## src/rtl/native_bus_initiator.sv

```systemverilog
// Clocked initiator for the native parallel bus (r_wn / addr / wdata / rdata).
// Takes one request at a time. An address inside either endpoint window is driven
// as a one-cycle setup phase followed by a fixed-length access phase. An address
// outside both windows is answered with an error and causes no bus activity.
`timescale 1ns / 1ps

module native_bus_initiator #(
  parameter int unsigned ADDR_WIDTH  = 5,
  parameter int unsigned DATA_WIDTH  = 4,
  parameter int unsigned BASE0       = 0,
  parameter int unsigned RANGE0      = 4,
  parameter int unsigned BASE1       = 16,
  parameter int unsigned RANGE1      = 8,
  parameter int unsigned WAIT_CYCLES = 2
) (
  input  logic                  clk,
  input  logic                  rst,
  // request port
  input  logic                  req_valid,
  output logic                  req_ready,
  input  logic                  req_r_wn,
  input  logic [ADDR_WIDTH-1:0] req_addr,
  input  logic [DATA_WIDTH-1:0] req_wdata,
  // response port
  output logic                  resp_valid,
  input  logic                  resp_ready,
  output logic [DATA_WIDTH-1:0] resp_rdata,
  output logic                  resp_err,
  output logic                  busy,
  // native bus
  output logic                  r_wn,
  output logic [ADDR_WIDTH-1:0] addr,
  output logic [DATA_WIDTH-1:0] wdata,
  input  logic [DATA_WIDTH-1:0] rdata
);

  typedef enum logic [1:0] {StIdle, StSetup, StAccess, StResp} state_e;

  // Window bounds carry one extra bit so that base + range cannot wrap.
  localparam logic [ADDR_WIDTH:0] Lo0 = (ADDR_WIDTH + 1)'(BASE0);
  localparam logic [ADDR_WIDTH:0] Hi0 = (ADDR_WIDTH + 1)'(BASE0 + RANGE0);
  localparam logic [ADDR_WIDTH:0] Lo1 = (ADDR_WIDTH + 1)'(BASE1);
  localparam logic [ADDR_WIDTH:0] Hi1 = (ADDR_WIDTH + 1)'(BASE1 + RANGE1);
  localparam logic [ADDR_WIDTH:0] One = (ADDR_WIDTH + 1)'(1);
  localparam logic [3:0]          LastCnt = 4'(WAIT_CYCLES - 1);

  state_e                state_q;
  logic                  rd_q;
  logic [3:0]            cnt_q;
  logic [ADDR_WIDTH:0]   addr_ext;
  logic [ADDR_WIDTH:0]   addr_inc;
  logic                  addr_ok;

  // Window decode; a >= base is written as a + 1 > base so a zero base is not a
  // constant-true comparison.
  always_comb begin
    addr_ext = {1'b0, req_addr};
    addr_inc = addr_ext + One;
    addr_ok  = ((addr_inc > Lo0) && (addr_ext < Hi0)) ||
               ((addr_inc > Lo1) && (addr_ext < Hi1));
  end

  assign req_ready = (state_q == StIdle);

  // Transaction sequencer with all bus and response outputs registered.
  always_ff @(posedge clk or posedge rst) begin
    if (rst) begin
      state_q    <= StIdle;
      rd_q       <= 1'b1;
      cnt_q      <= '0;
      resp_valid <= 1'b0;
      resp_rdata <= '0;
      resp_err   <= 1'b0;
      busy       <= 1'b0;
      r_wn       <= 1'b1;
      addr       <= '0;
      wdata      <= '0;
    end else begin
      unique case (state_q)
        StIdle: begin
          if (req_valid) begin
            busy <= 1'b1;
            rd_q <= req_r_wn;
            if (addr_ok) begin
              addr    <= req_addr;
              wdata   <= req_wdata;
              state_q <= StSetup;
            end else begin
              resp_valid <= 1'b1;
              resp_err   <= 1'b1;
              resp_rdata <= '0;
              state_q    <= StResp;
            end
          end
        end
        StSetup: begin
          // Direction flips only after address and data have had a full setup cycle.
          cnt_q   <= '0;
          r_wn    <= rd_q;
          state_q <= StAccess;
        end
        StAccess: begin
          if (cnt_q == LastCnt) begin
            r_wn       <= 1'b1;
            addr       <= '0;
            wdata      <= '0;
            resp_valid <= 1'b1;
            resp_err   <= 1'b0;
            resp_rdata <= rd_q ? rdata : '0;
            state_q    <= StResp;
          end else begin
            cnt_q <= cnt_q + 4'd1;
          end
        end
        StResp: begin
          if (resp_ready) begin
            resp_valid <= 1'b0;
            resp_err   <= 1'b0;
            resp_rdata <= '0;
            busy       <= 1'b0;
            state_q    <= StIdle;
          end
        end
        default: state_q <= StIdle;
      endcase
    end
  end

endmodule

```

## config.mk

```make
export PLATFORM = ihp-sg13g2
export DESIGN_NAME = native_bus_initiator
export DESIGN_NICKNAME = d
export VERILOG_FILES = /design/src/rtl/native_bus_initiator.sv
export SDC_FILE = /design/constraint.sdc
export NUM_CORES = 1
export LEC_CHECK = 0
export ABC_AREA = 1
export ABC_CLOCK_PERIOD_IN_PS = 800
export BUFFER_PORTS_ARGS = -buffer_cell sg13g2_buf_4
export CORE_MARGIN = 30
export CORE_UTILIZATION = 35
export DETAILED_ROUTE_END_ITERATION = 6
export GPL_ROUTABILITY_DRIVEN = 1
export PLACE_DENSITY = 0.61
export SLEW_MARGIN = 10
export SYNTH_ARGS = -nofsm -noshare
export SYNTH_HDL_FRONTEND = slang
export SYNTH_SLANG_ARGS = --single-unit
```

## constraint.sdc

```tcl
create_clock -name clk -period 0.8 [get_ports clk]
set_input_delay 0.08 -clock clk [delete_from_list [all_inputs] [get_ports clk]]
set_output_delay 0.08 -clock clk [all_outputs]
set_load 0.02 [all_outputs]
```

==> flow_metrics.env, run 1 <==
export IMPL_area_growth_pct=47.6
export IMPL_drt_iter0_drc=32
export IMPL_cp_required_ns=0.87
export IMPL_viasPerCell=5.15
export IMPL_synth_most_common_cell="nand2_1"
export IMPL_fin_crit_ns=0.859
export IMPL_slowest_stage="dfrbpq_2"
export IMPL_vias=1149
export IMPL_nets=240
export IMPL_grt_max_degree=9
export IMPL_synth_cell_types=19
export IMPL_drc=0
export IMPL_yosysTopAreaCell="dfrbpq_1"
export IMPL_min_from="req_r_wn"
export IMPL_period_share_pct=107
export IMPL_grt_usage_pct=3.45
export IMPL_avgRoutedWirePerCell_um=22.3
export IMPL_cp_start_kind="register"
export IMPL_die_w_um=139
export IMPL_leakage_nw=196
export IMPL_timing_rr_start="state_q[0]$_DFFE_PP0P_"
export IMPL_core_area_um2=5950
export IMPL_max_vdd_ir_drop_uv=19000
export IMPL_grt_pass1_vias=1218
export IMPL_final_cells=223
export IMPL_fin_util_pct=54.6
export IMPL_synth_area_um2=2200
export IMPL_cts_path_max_buffers=2
export IMPL_place_area_um2=2960
export IMPL_insertion_delay_ns=0.19
export IMPL_r2r_setup_slack_ns=-0.06
export IMPL_cts_tree="done"
export IMPL_rows=20
export IMPL_worstHoldPathType="input pin to register"
export IMPL_worstReg2RegEnd="addr[1]$_DFFE_PP0P_"
export IMPL_start_util_pct=37.0
export IMPL_die_h_um=139
export IMPL_synth_top_cells_by_count="45 x nand2_1, 24 x dfrbpq_1, 17 x nand3_1"
export IMPL_taps=0
export IMPL_whs_endpoint="rd_q$_DFFE_PP1P_"
export IMPL_drv_fanout=0
export IMPL_reg2reg_depth=7
export IMPL_cts_made_buffers=5
export IMPL_syn_inst=143
export IMPL_critical_path_buf_inv_count=2
export IMPL_syn_nets=161
export IMPL_drive_above_1_share_pct=42.6
export IMPL_drtPass1Iterations=4
export IMPL_clk_pin_slew_ns=0.04
export IMPL_final_area_um2=3250
export IMPL_max_stage_delay_ns=0.22
export IMPL_finalHoldViolCount=0
export IMPL_violations="negative setup slack"
export IMPL_powerDensity_nw_per_um2=1830
export IMPL_fmax_ghz=1.16
export IMPL_grt_first_pass_wirelength_um=7470
export IMPL_finalMaxSlewViolations=0
export IMPL_cts_root_buffer="buf_4"
export IMPL_whs_ns=0.0425
export IMPL_rsz0062_at_grt="yes"
export IMPL_crit_arrival_ns=0.93
export IMPL_htree_levels=2
export IMPL_final_setup_viol_count=24
export IMPL_p_total_mw=5.96
export IMPL_clock_sinks=24
export IMPL_synth_top_area_share_pct=53.4
export IMPL_wirelength_um=4970
export IMPL_grt_overflow=0
export IMPL_synth_flop_cell="dfrbpq_1"
export IMPL_status="finished with violations"
export IMPL_setup_ws_ns=-0.0586
export IMPL_syn_avg_cell_area_um2=15.4
export IMPL_antenna_found_initial=0
export IMPL_synth_seq_cells=24
export IMPL_io_pins=36
export IMPL_die_area_um2=19400
export IMPL_ant_nets=0
export IMPL_gp_congestion=0.480
export IMPL_worstPathMaxFanout=7
export IMPL_path_class="register to register"
export IMPL_tightest_slew_ns=0.157
export IMPL_maxCapViolCount=0
export IMPL_yosysWarnings=1
export IMPL_ys_seq_area_share_pct=53.4
export IMPL_synthTopCellsByArea="dfrbpq_1 53%, nand2_1 15%, nand3_1 7.0%, nor2b_1 3.3%, nor2_1 2.6%"
export IMPL_hold_depth=2
export IMPL_skew_ns=0.00671
export IMPL_antenna_cells=0
export IMPL_dp_cells=203
export IMPL_maxSlewHeadroom_pct=93.7
export IMPL_crit_path_end_kind="register"
export IMPL_dpl_hpwl_um=3970
export IMPL_portBuffers=35
export IMPL_cp_common_cell="nand2_2"
export IMPL_path_cells="buf_2, nor2_2, nand2_2, nand2_2, buf_8, nand2_2, nand2_2"
export IMPL_crit_family="simple AND/OR/NAND/NOR gates"
[worst reg2reg max path: stages, from the launching register on]
cell	delay (ns)
dfrbpq_2	0.22
buf_2	0.09
nor2_2	0.09
nand2_2	0.11
nand2_2	0.07
buf_8	0.09
nand2_2	0.05
nand2_2	0.03
[cells in the final DEF (no fill, tap or decap)]
master / instances
a21oi_1: 1
a21oi_2: 4
and2_1: 1
and3_1: 4
buf_1: 26
buf_2: 10
buf_4: 39
buf_8: 7
dfrbpq_1: 22
dfrbpq_2: 2
inv_1: 5
inv_2: 5
inv_4: 1
nand2_1: 33
nand2_2: 16
nand2b_1: 2
nand2b_2: 2
nand3_1: 17
nor2_1: 5
nor2_2: 8
nor2b_1: 7
nor2b_2: 1
o21ai_1: 5
[cells by family (layout without fill, tap and decap cells)]
logic type	Yosys count	count (layout)	synth area share (%)
flip-flops	24	24	53.4
AND/OR/NAND/NOR	96	96	37.1
buffers and inverters	13	93	4.94
AO/OA/AOI/OAI	10	10	4.61
[power by group]
group          switching, mW  internal, mW
logic                   1.46          1.38
clock network          0.258         0.273
registers              0.225          2.36
[sequential cells by signal (all words and copies together) (netlist names)]
| signal | flops |
|---|---|
| resp_valid | 1 |
| busy | 1 |
| state_q | 2 |
| wdata | 4 |
| resp_err | 1 |
| addr | 5 |
| resp_rdata | 4 |
| r_wn | 1 |
| cnt_q | 4 |
| rd_q | 1 |
[through the flow]
| stage | worst slack [ns] | setup TNS (ns) |
|---|---|---|
| global placement | -0.0536 | -0.0920 |
| detailed placement | -0.0645 | -0.424 |
| global route | -0.111 | -2.15 |
| finish | -0.0586 | -1.01 |
| floorplan | -0.0282 | -0.377 |
| CTS | -0.0482 | -0.646 |
[how the worst max path moves through the flow]
| stage | startpoint | slack, ns | to | cells after the start |
|---|---|---|---|---|
| final | state_q[0]$_DFFE_PP0P_ | -0.06 | addr[1]$_DFFE_PP0P_ | 7 |
| after global routing | state_q[1]$_DFFE_PP0P_ | -0.11 | resp_rdata[1]$_DFFE_PP0P_ | 7 |
| after CTS | state_q[0]$_DFFE_PP0P_ | -0.05 | cnt_q[3]$_DFFE_PP0P_ | 7 |
| after detailed placement | state_q[0]$_DFFE_PP0P_ | -0.06 | cnt_q[3]$_DFFE_PP0P_ | 7 |
| after global placement | state_q[0]$_DFFE_PP0P_ | -0.05 | cnt_q[3]$_DFFE_PP0P_ | 7 |
| after floorplan | state_q[1]$_DFFE_PP0P_ | -0.03 | resp_err$_DFFE_PP0P_ | 7 |
[routing by layer]
metal | GRT usage [%] | vias up | wire [um]
Metal5 | 0 | - | 0
Metal4 | 0 | 0 | 55
Metal3 | 4.77 | 16 | 1810
Metal2 | 9.60 | 501 | 3110
Metal1 | - | 632 | -
[what timing repair did]
| item | CTS | global route |
|---|---|---|
| pin swaps | 9 | 12 |
| endpoints found under the hold margin | 0 | 0 |
| resized for setup | 9 | 22 |
| setup buffers | 9 | 4 |
| endpoints found under the setup margin | 20 | 25 |
| hold buffers | 0 | 0 |
[layout make-up]
| type | count | area [um^2] |
|---|---|---|
| clock buffer | 8 | 94.3 |
| fill | 331 | 2700 |
| inverter | 11 | 74.4 |
| multi-input combinational | 106 | 987 |
| sequential | 24 | 1180 |
| timing repair buffer | 74 | 916 |
No activity file was read; power rests on OpenSTA's default activity.
==> run 2, diff against run 1 <==
Settings changed: TNS_END_PERCENT set to 20.
==> run 2 against run 1 <==
Compared with the run above:
- largest cell class unchanged
- sequential share of layout area is 1.5 points higher
- clock power is 1% lower
- the flow still finishes with violations (negative setup slack)
- clock skew is 0.00070 ns lower
- critical endpoint is now resp_rdata[0]$_DFFE_PP0P_
- non-clock buffer count is 8 lower
- wire length is 1.5% lower
- critical path type unchanged
==> flow_metrics.env, run 2 (same netlist as run 1, synthesis figures left out) <==
export IMPL_taps=0
export IMPL_antenna_cells=0
export IMPL_fmax_ghz=1.14
export IMPL_crit_path_start="state_q[1]$_DFFE_PP0P_"
export IMPL_cp_start_kind="register"
export IMPL_hold_depth=2
export IMPL_antenna_found_initial=0
export IMPL_maxSlewHeadroom_pct=91.7
export IMPL_drive_above_1_share_pct=36.7
export IMPL_fin_crit_ns=0.874
export IMPL_violations="negative setup slack"
export IMPL_cp_required_ns=0.88
export IMPL_multi_input_area_um2=958
export IMPL_start_util_pct=37.0
export IMPL_wirelength_um=4890
export IMPL_layout_common_cells="39 x buf_4, 37 x nand2_1, 24 x buf_1"
export IMPL_vias=1074
export IMPL_skew_ns=0.00601
export IMPL_maxCapViolCount=0
export IMPL_cts_root_buffer="buf_4"
export IMPL_grt_pass1_vias=1143
export IMPL_crit_path_end_kind="register"
export IMPL_io_pins=36
export IMPL_grt_overflow=0
export IMPL_timing_rr_start="state_q[1]$_DFFE_PP0P_"
export IMPL_fin_setup_tns_ns=-0.787
export IMPL_top_register="addr"
export IMPL_seq_area_um2=1180
export IMPL_core_area_um2=5950
export IMPL_tightest_slew_ns=0.208
export IMPL_area_growth_pct=41.7
export IMPL_ant_nets=0
export IMPL_nets=232
export IMPL_drc=0
export IMPL_dpl_hpwl_um=4070
export IMPL_cts_made_buffers=5
export IMPL_rsz0062_at_grt="yes"
export IMPL_status="finished with violations"
export IMPL_finalMaxSlewViolations=0
export IMPL_whs_ns=0.0463
export IMPL_worstPathMaxFanout=7
export IMPL_grt_first_pass_wirelength_um=7390
export IMPL_die_w_um=139
export IMPL_viasPerCell=5.00
export IMPL_worstHoldPathType="input pin to register"
export IMPL_min_from="req_r_wn"
export IMPL_finalHoldViolCount=0
export IMPL_die_area_um2=19400
export IMPL_portBuffers=35
export IMPL_clock_sinks=24
export IMPL_insertion_delay_ns=0.19
export IMPL_setup_ws_ns=-0.0741
export IMPL_clk_pin_slew_ns=0.04
export IMPL_drt_iter0_drc=71
export IMPL_grt_usage_pct=3.49
export IMPL_crit_arrival_ns=0.95
export IMPL_largest_reg_flops=5
export IMPL_reg2reg_depth=7
export IMPL_rows=20
export IMPL_drv_fanout=0
export IMPL_htree_levels=2
export IMPL_path_class="register to register"
export IMPL_avgRoutedWirePerCell_um=22.8
export IMPL_gp_congestion=0.482
export IMPL_final_setup_viol_count=20
export IMPL_fill_cells=353
export IMPL_place_area_um2=2910
export IMPL_leakage_nw=197
export IMPL_final_common_cell="buf_4"
export IMPL_cts_path_max_buffers=2
export IMPL_cts_tree="done"
export IMPL_final_area_um2=3120
export IMPL_die_h_um=139
export IMPL_fin_util_pct=52.4
export IMPL_grt_max_degree=9
export IMPL_powerDensity_nw_per_um2=1840
export IMPL_drtPass1Iterations=4
export IMPL_period_share_pct=109
export IMPL_max_vdd_ir_drop_uv=14900
run 2: metal layers:
metal | up-vias | global-route usage [%] | wire [um]
Metal3 | 7 | 4.57 | 1770
Metal5 | - | 0 | 0
Metal1 | 617 | - | -
Metal4 | 0 | 0 | 18
Metal2 | 450 | 10.0 | 3110
run 2: final cells by class:
type	instances	share of cell area (%)
multi-input combinational	106	30.7
timing repair buffer	66	26.2
sequential	24	37.8
inverter	11	2.27
clock buffer	8	3.02
run 2: stage by stage:
stage / total power, mW / worst slack, ns / std cells
2_1_floorplan: 3.88 / -0.0285 / 143
3_3_place_gp: 4.92 / -0.0247 / 201
3_5_place_dp: 4.99 / -0.0601 / 201
4_1_cts: 5.59 / -0.0594 / 209
5_1_grt: 6.12 / -0.139 / 215
6_report: 5.74 / -0.0741 / 215
run 2: final timing paths:
path	endpoint	slack, ns
min in group asynchronous	addr[2]$_DFFE_PP0P_	0.19
max in group asynchronous	wdata[2]$_DFFE_PP0P_	0.33
hold / removal	rd_q$_DFFE_PP1P_	0.05
setup reg to reg	resp_rdata[0]$_DFFE_PP0P_	-0.07
setup / recovery	resp_rdata[0]$_DFFE_PP0P_	-0.07
hold reg to reg	addr[3]$_DFFE_PP0P_	0.28
run 2: worst max-delay path, stage by stage, from the launching register on:
cell	delay, ns
dfrbpq_2	0.24
nor2_2	0.09
nand2b_2	0.05
nand2_2	0.05
nor2_2	0.11
buf_2	0.11
nand3_1	0.07
nand2_1	0.05
run 2: power by group:
part           switching [mW]  internal [mW]
logic                    1.37           1.27
clock network           0.252          0.272
registers               0.222           2.36
run 2: timing repair:
action / CTS / global route
setup buffers: 0 / 6
hold buffers: 0 / 0
pin swaps: 3 / 8
resized for setup: 4 / 13
setup endpoints to repair: 20 / 25
==> run 3, diff against run 2 <==
Settings changed: CORE_UTILIZATION 35 to 34, CTS_CLUSTER_SIZE set to 7, PLACE_DENSITY 0.61 to 0.6.
==> run 3 against run 2 <==
Compared with the run above:
- the flow still finishes with violations (negative setup slack)
- highest routed layer unchanged
- critical path type unchanged
- worst hold slack improved by 0.00085 ns
- sequential share of layout area rose by 0.17 points
- total power fell by 1.9%
- register-to-register slack improved by 0.02 ns
- via count rose by 1.7%
- wire length fell by 2.7%
- fmax rose by 2.0%
- die area rose by 1.7%
==> flow_metrics.env, run 3 (same netlist as run 1, synthesis figures left out) <==
export IMPL_grt_overflow=0
export IMPL_crit_path_end_kind="register"
export IMPL_p_seq_share_pct=45.6
export IMPL_p_sw_share_pct=31.7
export IMPL_layout_common_cells="43 x nand2_1, 42 x buf_4, 30 x buf_1"
export IMPL_start_util_pct=34.6
export IMPL_drtPass1Iterations=4
export IMPL_grt_max_degree=9
export IMPL_final_common_cell="nand2_1"
export IMPL_top_register="addr"
export IMPL_finalHoldViolCount=0
export IMPL_drc=0
export IMPL_whs_ns=0.0471
export IMPL_timing_rr_start="state_q[0]$_DFFE_PP0P_"
export IMPL_drt_iter0_drc=31
export IMPL_crit_arrival_ns=0.93
export IMPL_cts_tree="done"
export IMPL_htree_levels=2
export IMPL_violations="negative setup slack"
export IMPL_avgRoutedWirePerCell_um=21.7
export IMPL_drv_fanout=0
export IMPL_portBuffers=35
export IMPL_leakage_nw=226
export IMPL_reg2reg_depth=7
export IMPL_wirelength_um=4760
export IMPL_period_share_pct=107
export IMPL_insertion_delay_ns=0.19
export IMPL_skew_ns=0.00578
export IMPL_core_area_um2=6360
export IMPL_worstReg2RegEnd="cnt_q[3]$_DFFE_PP0P_"
export IMPL_wl_metal2_um=2960
export IMPL_status="finished with violations"
export IMPL_hold_depth=2
export IMPL_antenna_cells=0
export IMPL_rows=21
export IMPL_power_switching_mw=1.79
export IMPL_max_vdd_ir_drop_uv=30800
export IMPL_final_area_um2=3110
export IMPL_path_class="register to register"
export IMPL_setup_ws_ns=-0.0569
export IMPL_maxSlewHeadroom_pct=91.7
export IMPL_min_from="req_r_wn"
export IMPL_nets=237
export IMPL_area_growth_pct=41.3
export IMPL_tightest_slew_ns=0.208
export IMPL_taps=0
export IMPL_cts_root_buffer="buf_4"
export IMPL_cts_path_max_buffers=2
export IMPL_maxCapViolCount=0
export IMPL_viasPerCell=4.96
export IMPL_io_pins=36
export IMPL_clock_sinks=24
export IMPL_gp_congestion=0.509
export IMPL_whs_endpoint="rd_q$_DFFE_PP1P_"
export IMPL_internal_power_mw=3.85
export IMPL_dpl_hpwl_um=4040
export IMPL_die_area_um2=19700
export IMPL_grt_usage_pct=3.38
export IMPL_finalMaxSlewViolations=0
export IMPL_powerDensity_nw_per_um2=1810
export IMPL_dr_wl_metal3_um=1760
export IMPL_grt_first_pass_wirelength_um=7380
export IMPL_fin_setup_tns_ns=-0.627
export IMPL_worstHoldPathType="input pin to register"
export IMPL_comb_power_share_pct=45.1
export IMPL_worstPathMaxFanout=5
export IMPL_clkPwrFrac_pct=9.3
export IMPL_top_layer="Metal4"
export IMPL_final_setup_viol_count=20
export IMPL_rsz0062_at_grt="yes"
export IMPL_grt_pass1_vias=1196
export IMPL_cp_start_kind="register"
export IMPL_largest_reg_flops=5
export IMPL_clk_pin_slew_ns=0.04
export IMPL_drive_above_1_share_pct=32.3
export IMPL_wl_metal4_um=37
export IMPL_die_w_um=140
export IMPL_die_h_um=140
export IMPL_ant_nets=0
export IMPL_fin_crit_ns=0.857
export IMPL_r2r_setup_slack_ns=-0.06
export IMPL_place_area_um2=2960
export IMPL_postCtsHoldBufs=0
export IMPL_cts_made_buffers=5
export IMPL_antenna_found_initial=0
export IMPL_vias=1092
export IMPL_cp_required_ns=0.87
export IMPL_fmax_ghz=1.17
-- run 3: final cells by class --
type / instances / area [um^2]
timing repair buffer: 71 / 840
multi-input combinational: 106 / 925
inverter: 11 / 70.8
fill: 365 / 3250
clock buffer: 8 / 94.3
sequential: 24 / 1180
-- run 3: worst max-delay path, stage by stage (launching register included) --
cell and delay (ns):
dfrbpq_2 0.22, inv_2 0.06, nand2_1 0.06, a21oi_2 0.09, buf_2 0.10, nand2b_1 0.09
nor2_1 0.06, nand2b_1 0.07
-- run 3: worst max-delay path by stage --
stage / end / cells after the start / startpoint / slack [ns]
2_1_floorplan: resp_err$_DFFE_PP0P_ / 7 / state_q[1]$_DFFE_PP0P_ / -0.03
3_3_place_gp: cnt_q[3]$_DFFE_PP0P_ / 7 / state_q[0]$_DFFE_PP0P_ / -0.04
3_5_place_dp: resp_rdata[0]$_DFFE_PP0P_ / 7 / state_q[1]$_DFFE_PP0P_ / -0.06
4_1_cts: resp_rdata[0]$_DFFE_PP0P_ / 7 / state_q[0]$_DFFE_PP0P_ / -0.07
5_1_grt: resp_rdata[0]$_DFFE_PP0P_ / 7 / state_q[1]$_DFFE_PP0P_ / -0.14
6_report: cnt_q[3]$_DFFE_PP0P_ / 7 / state_q[0]$_DFFE_PP0P_ / -0.06
-- run 3: repair_timing --
| item | CTS | global route |
|---|---|---|
| pin swaps | 7 | 2 |
| resized for setup | 1 | 4 |
| setup endpoints to repair | 21 | 24 |
| setup buffers | 3 | 1 |
-- run 3: stage by stage --
step                util (%)  power [mW]  worst slack [ns]  cells
finish                  48.9        5.63           -0.0569    220
global route            48.9        6.02            -0.143    220
CTS                     48.4        5.61           -0.0749    219
detailed placement      46.6        5.05           -0.0615    208
global placement        46.6        4.99           -0.0396    208
floorplan                  -        3.88           -0.0285    143
-- run 3: routing by layer --
| metal | global-route usage [%] | up-vias |
|---|---|---|
| Metal1 | - | 628 |
| Metal2 | 9.32 | 455 |
| Metal3 | 4.71 | 9 |
| Metal4 | 0 | 0 |
| Metal5 | 0 | - |
-- run 3: power groups by stage --
stage               registers [mW]  logic, mW  clock network, mW
detailed placement            2.60       2.45                  0
floorplan                     2.74       1.15                  0
CTS                           2.57       2.50              0.539
global route                  2.61       2.82              0.586
finish                        2.57       2.54              0.522
global placement              2.57       2.41                  0
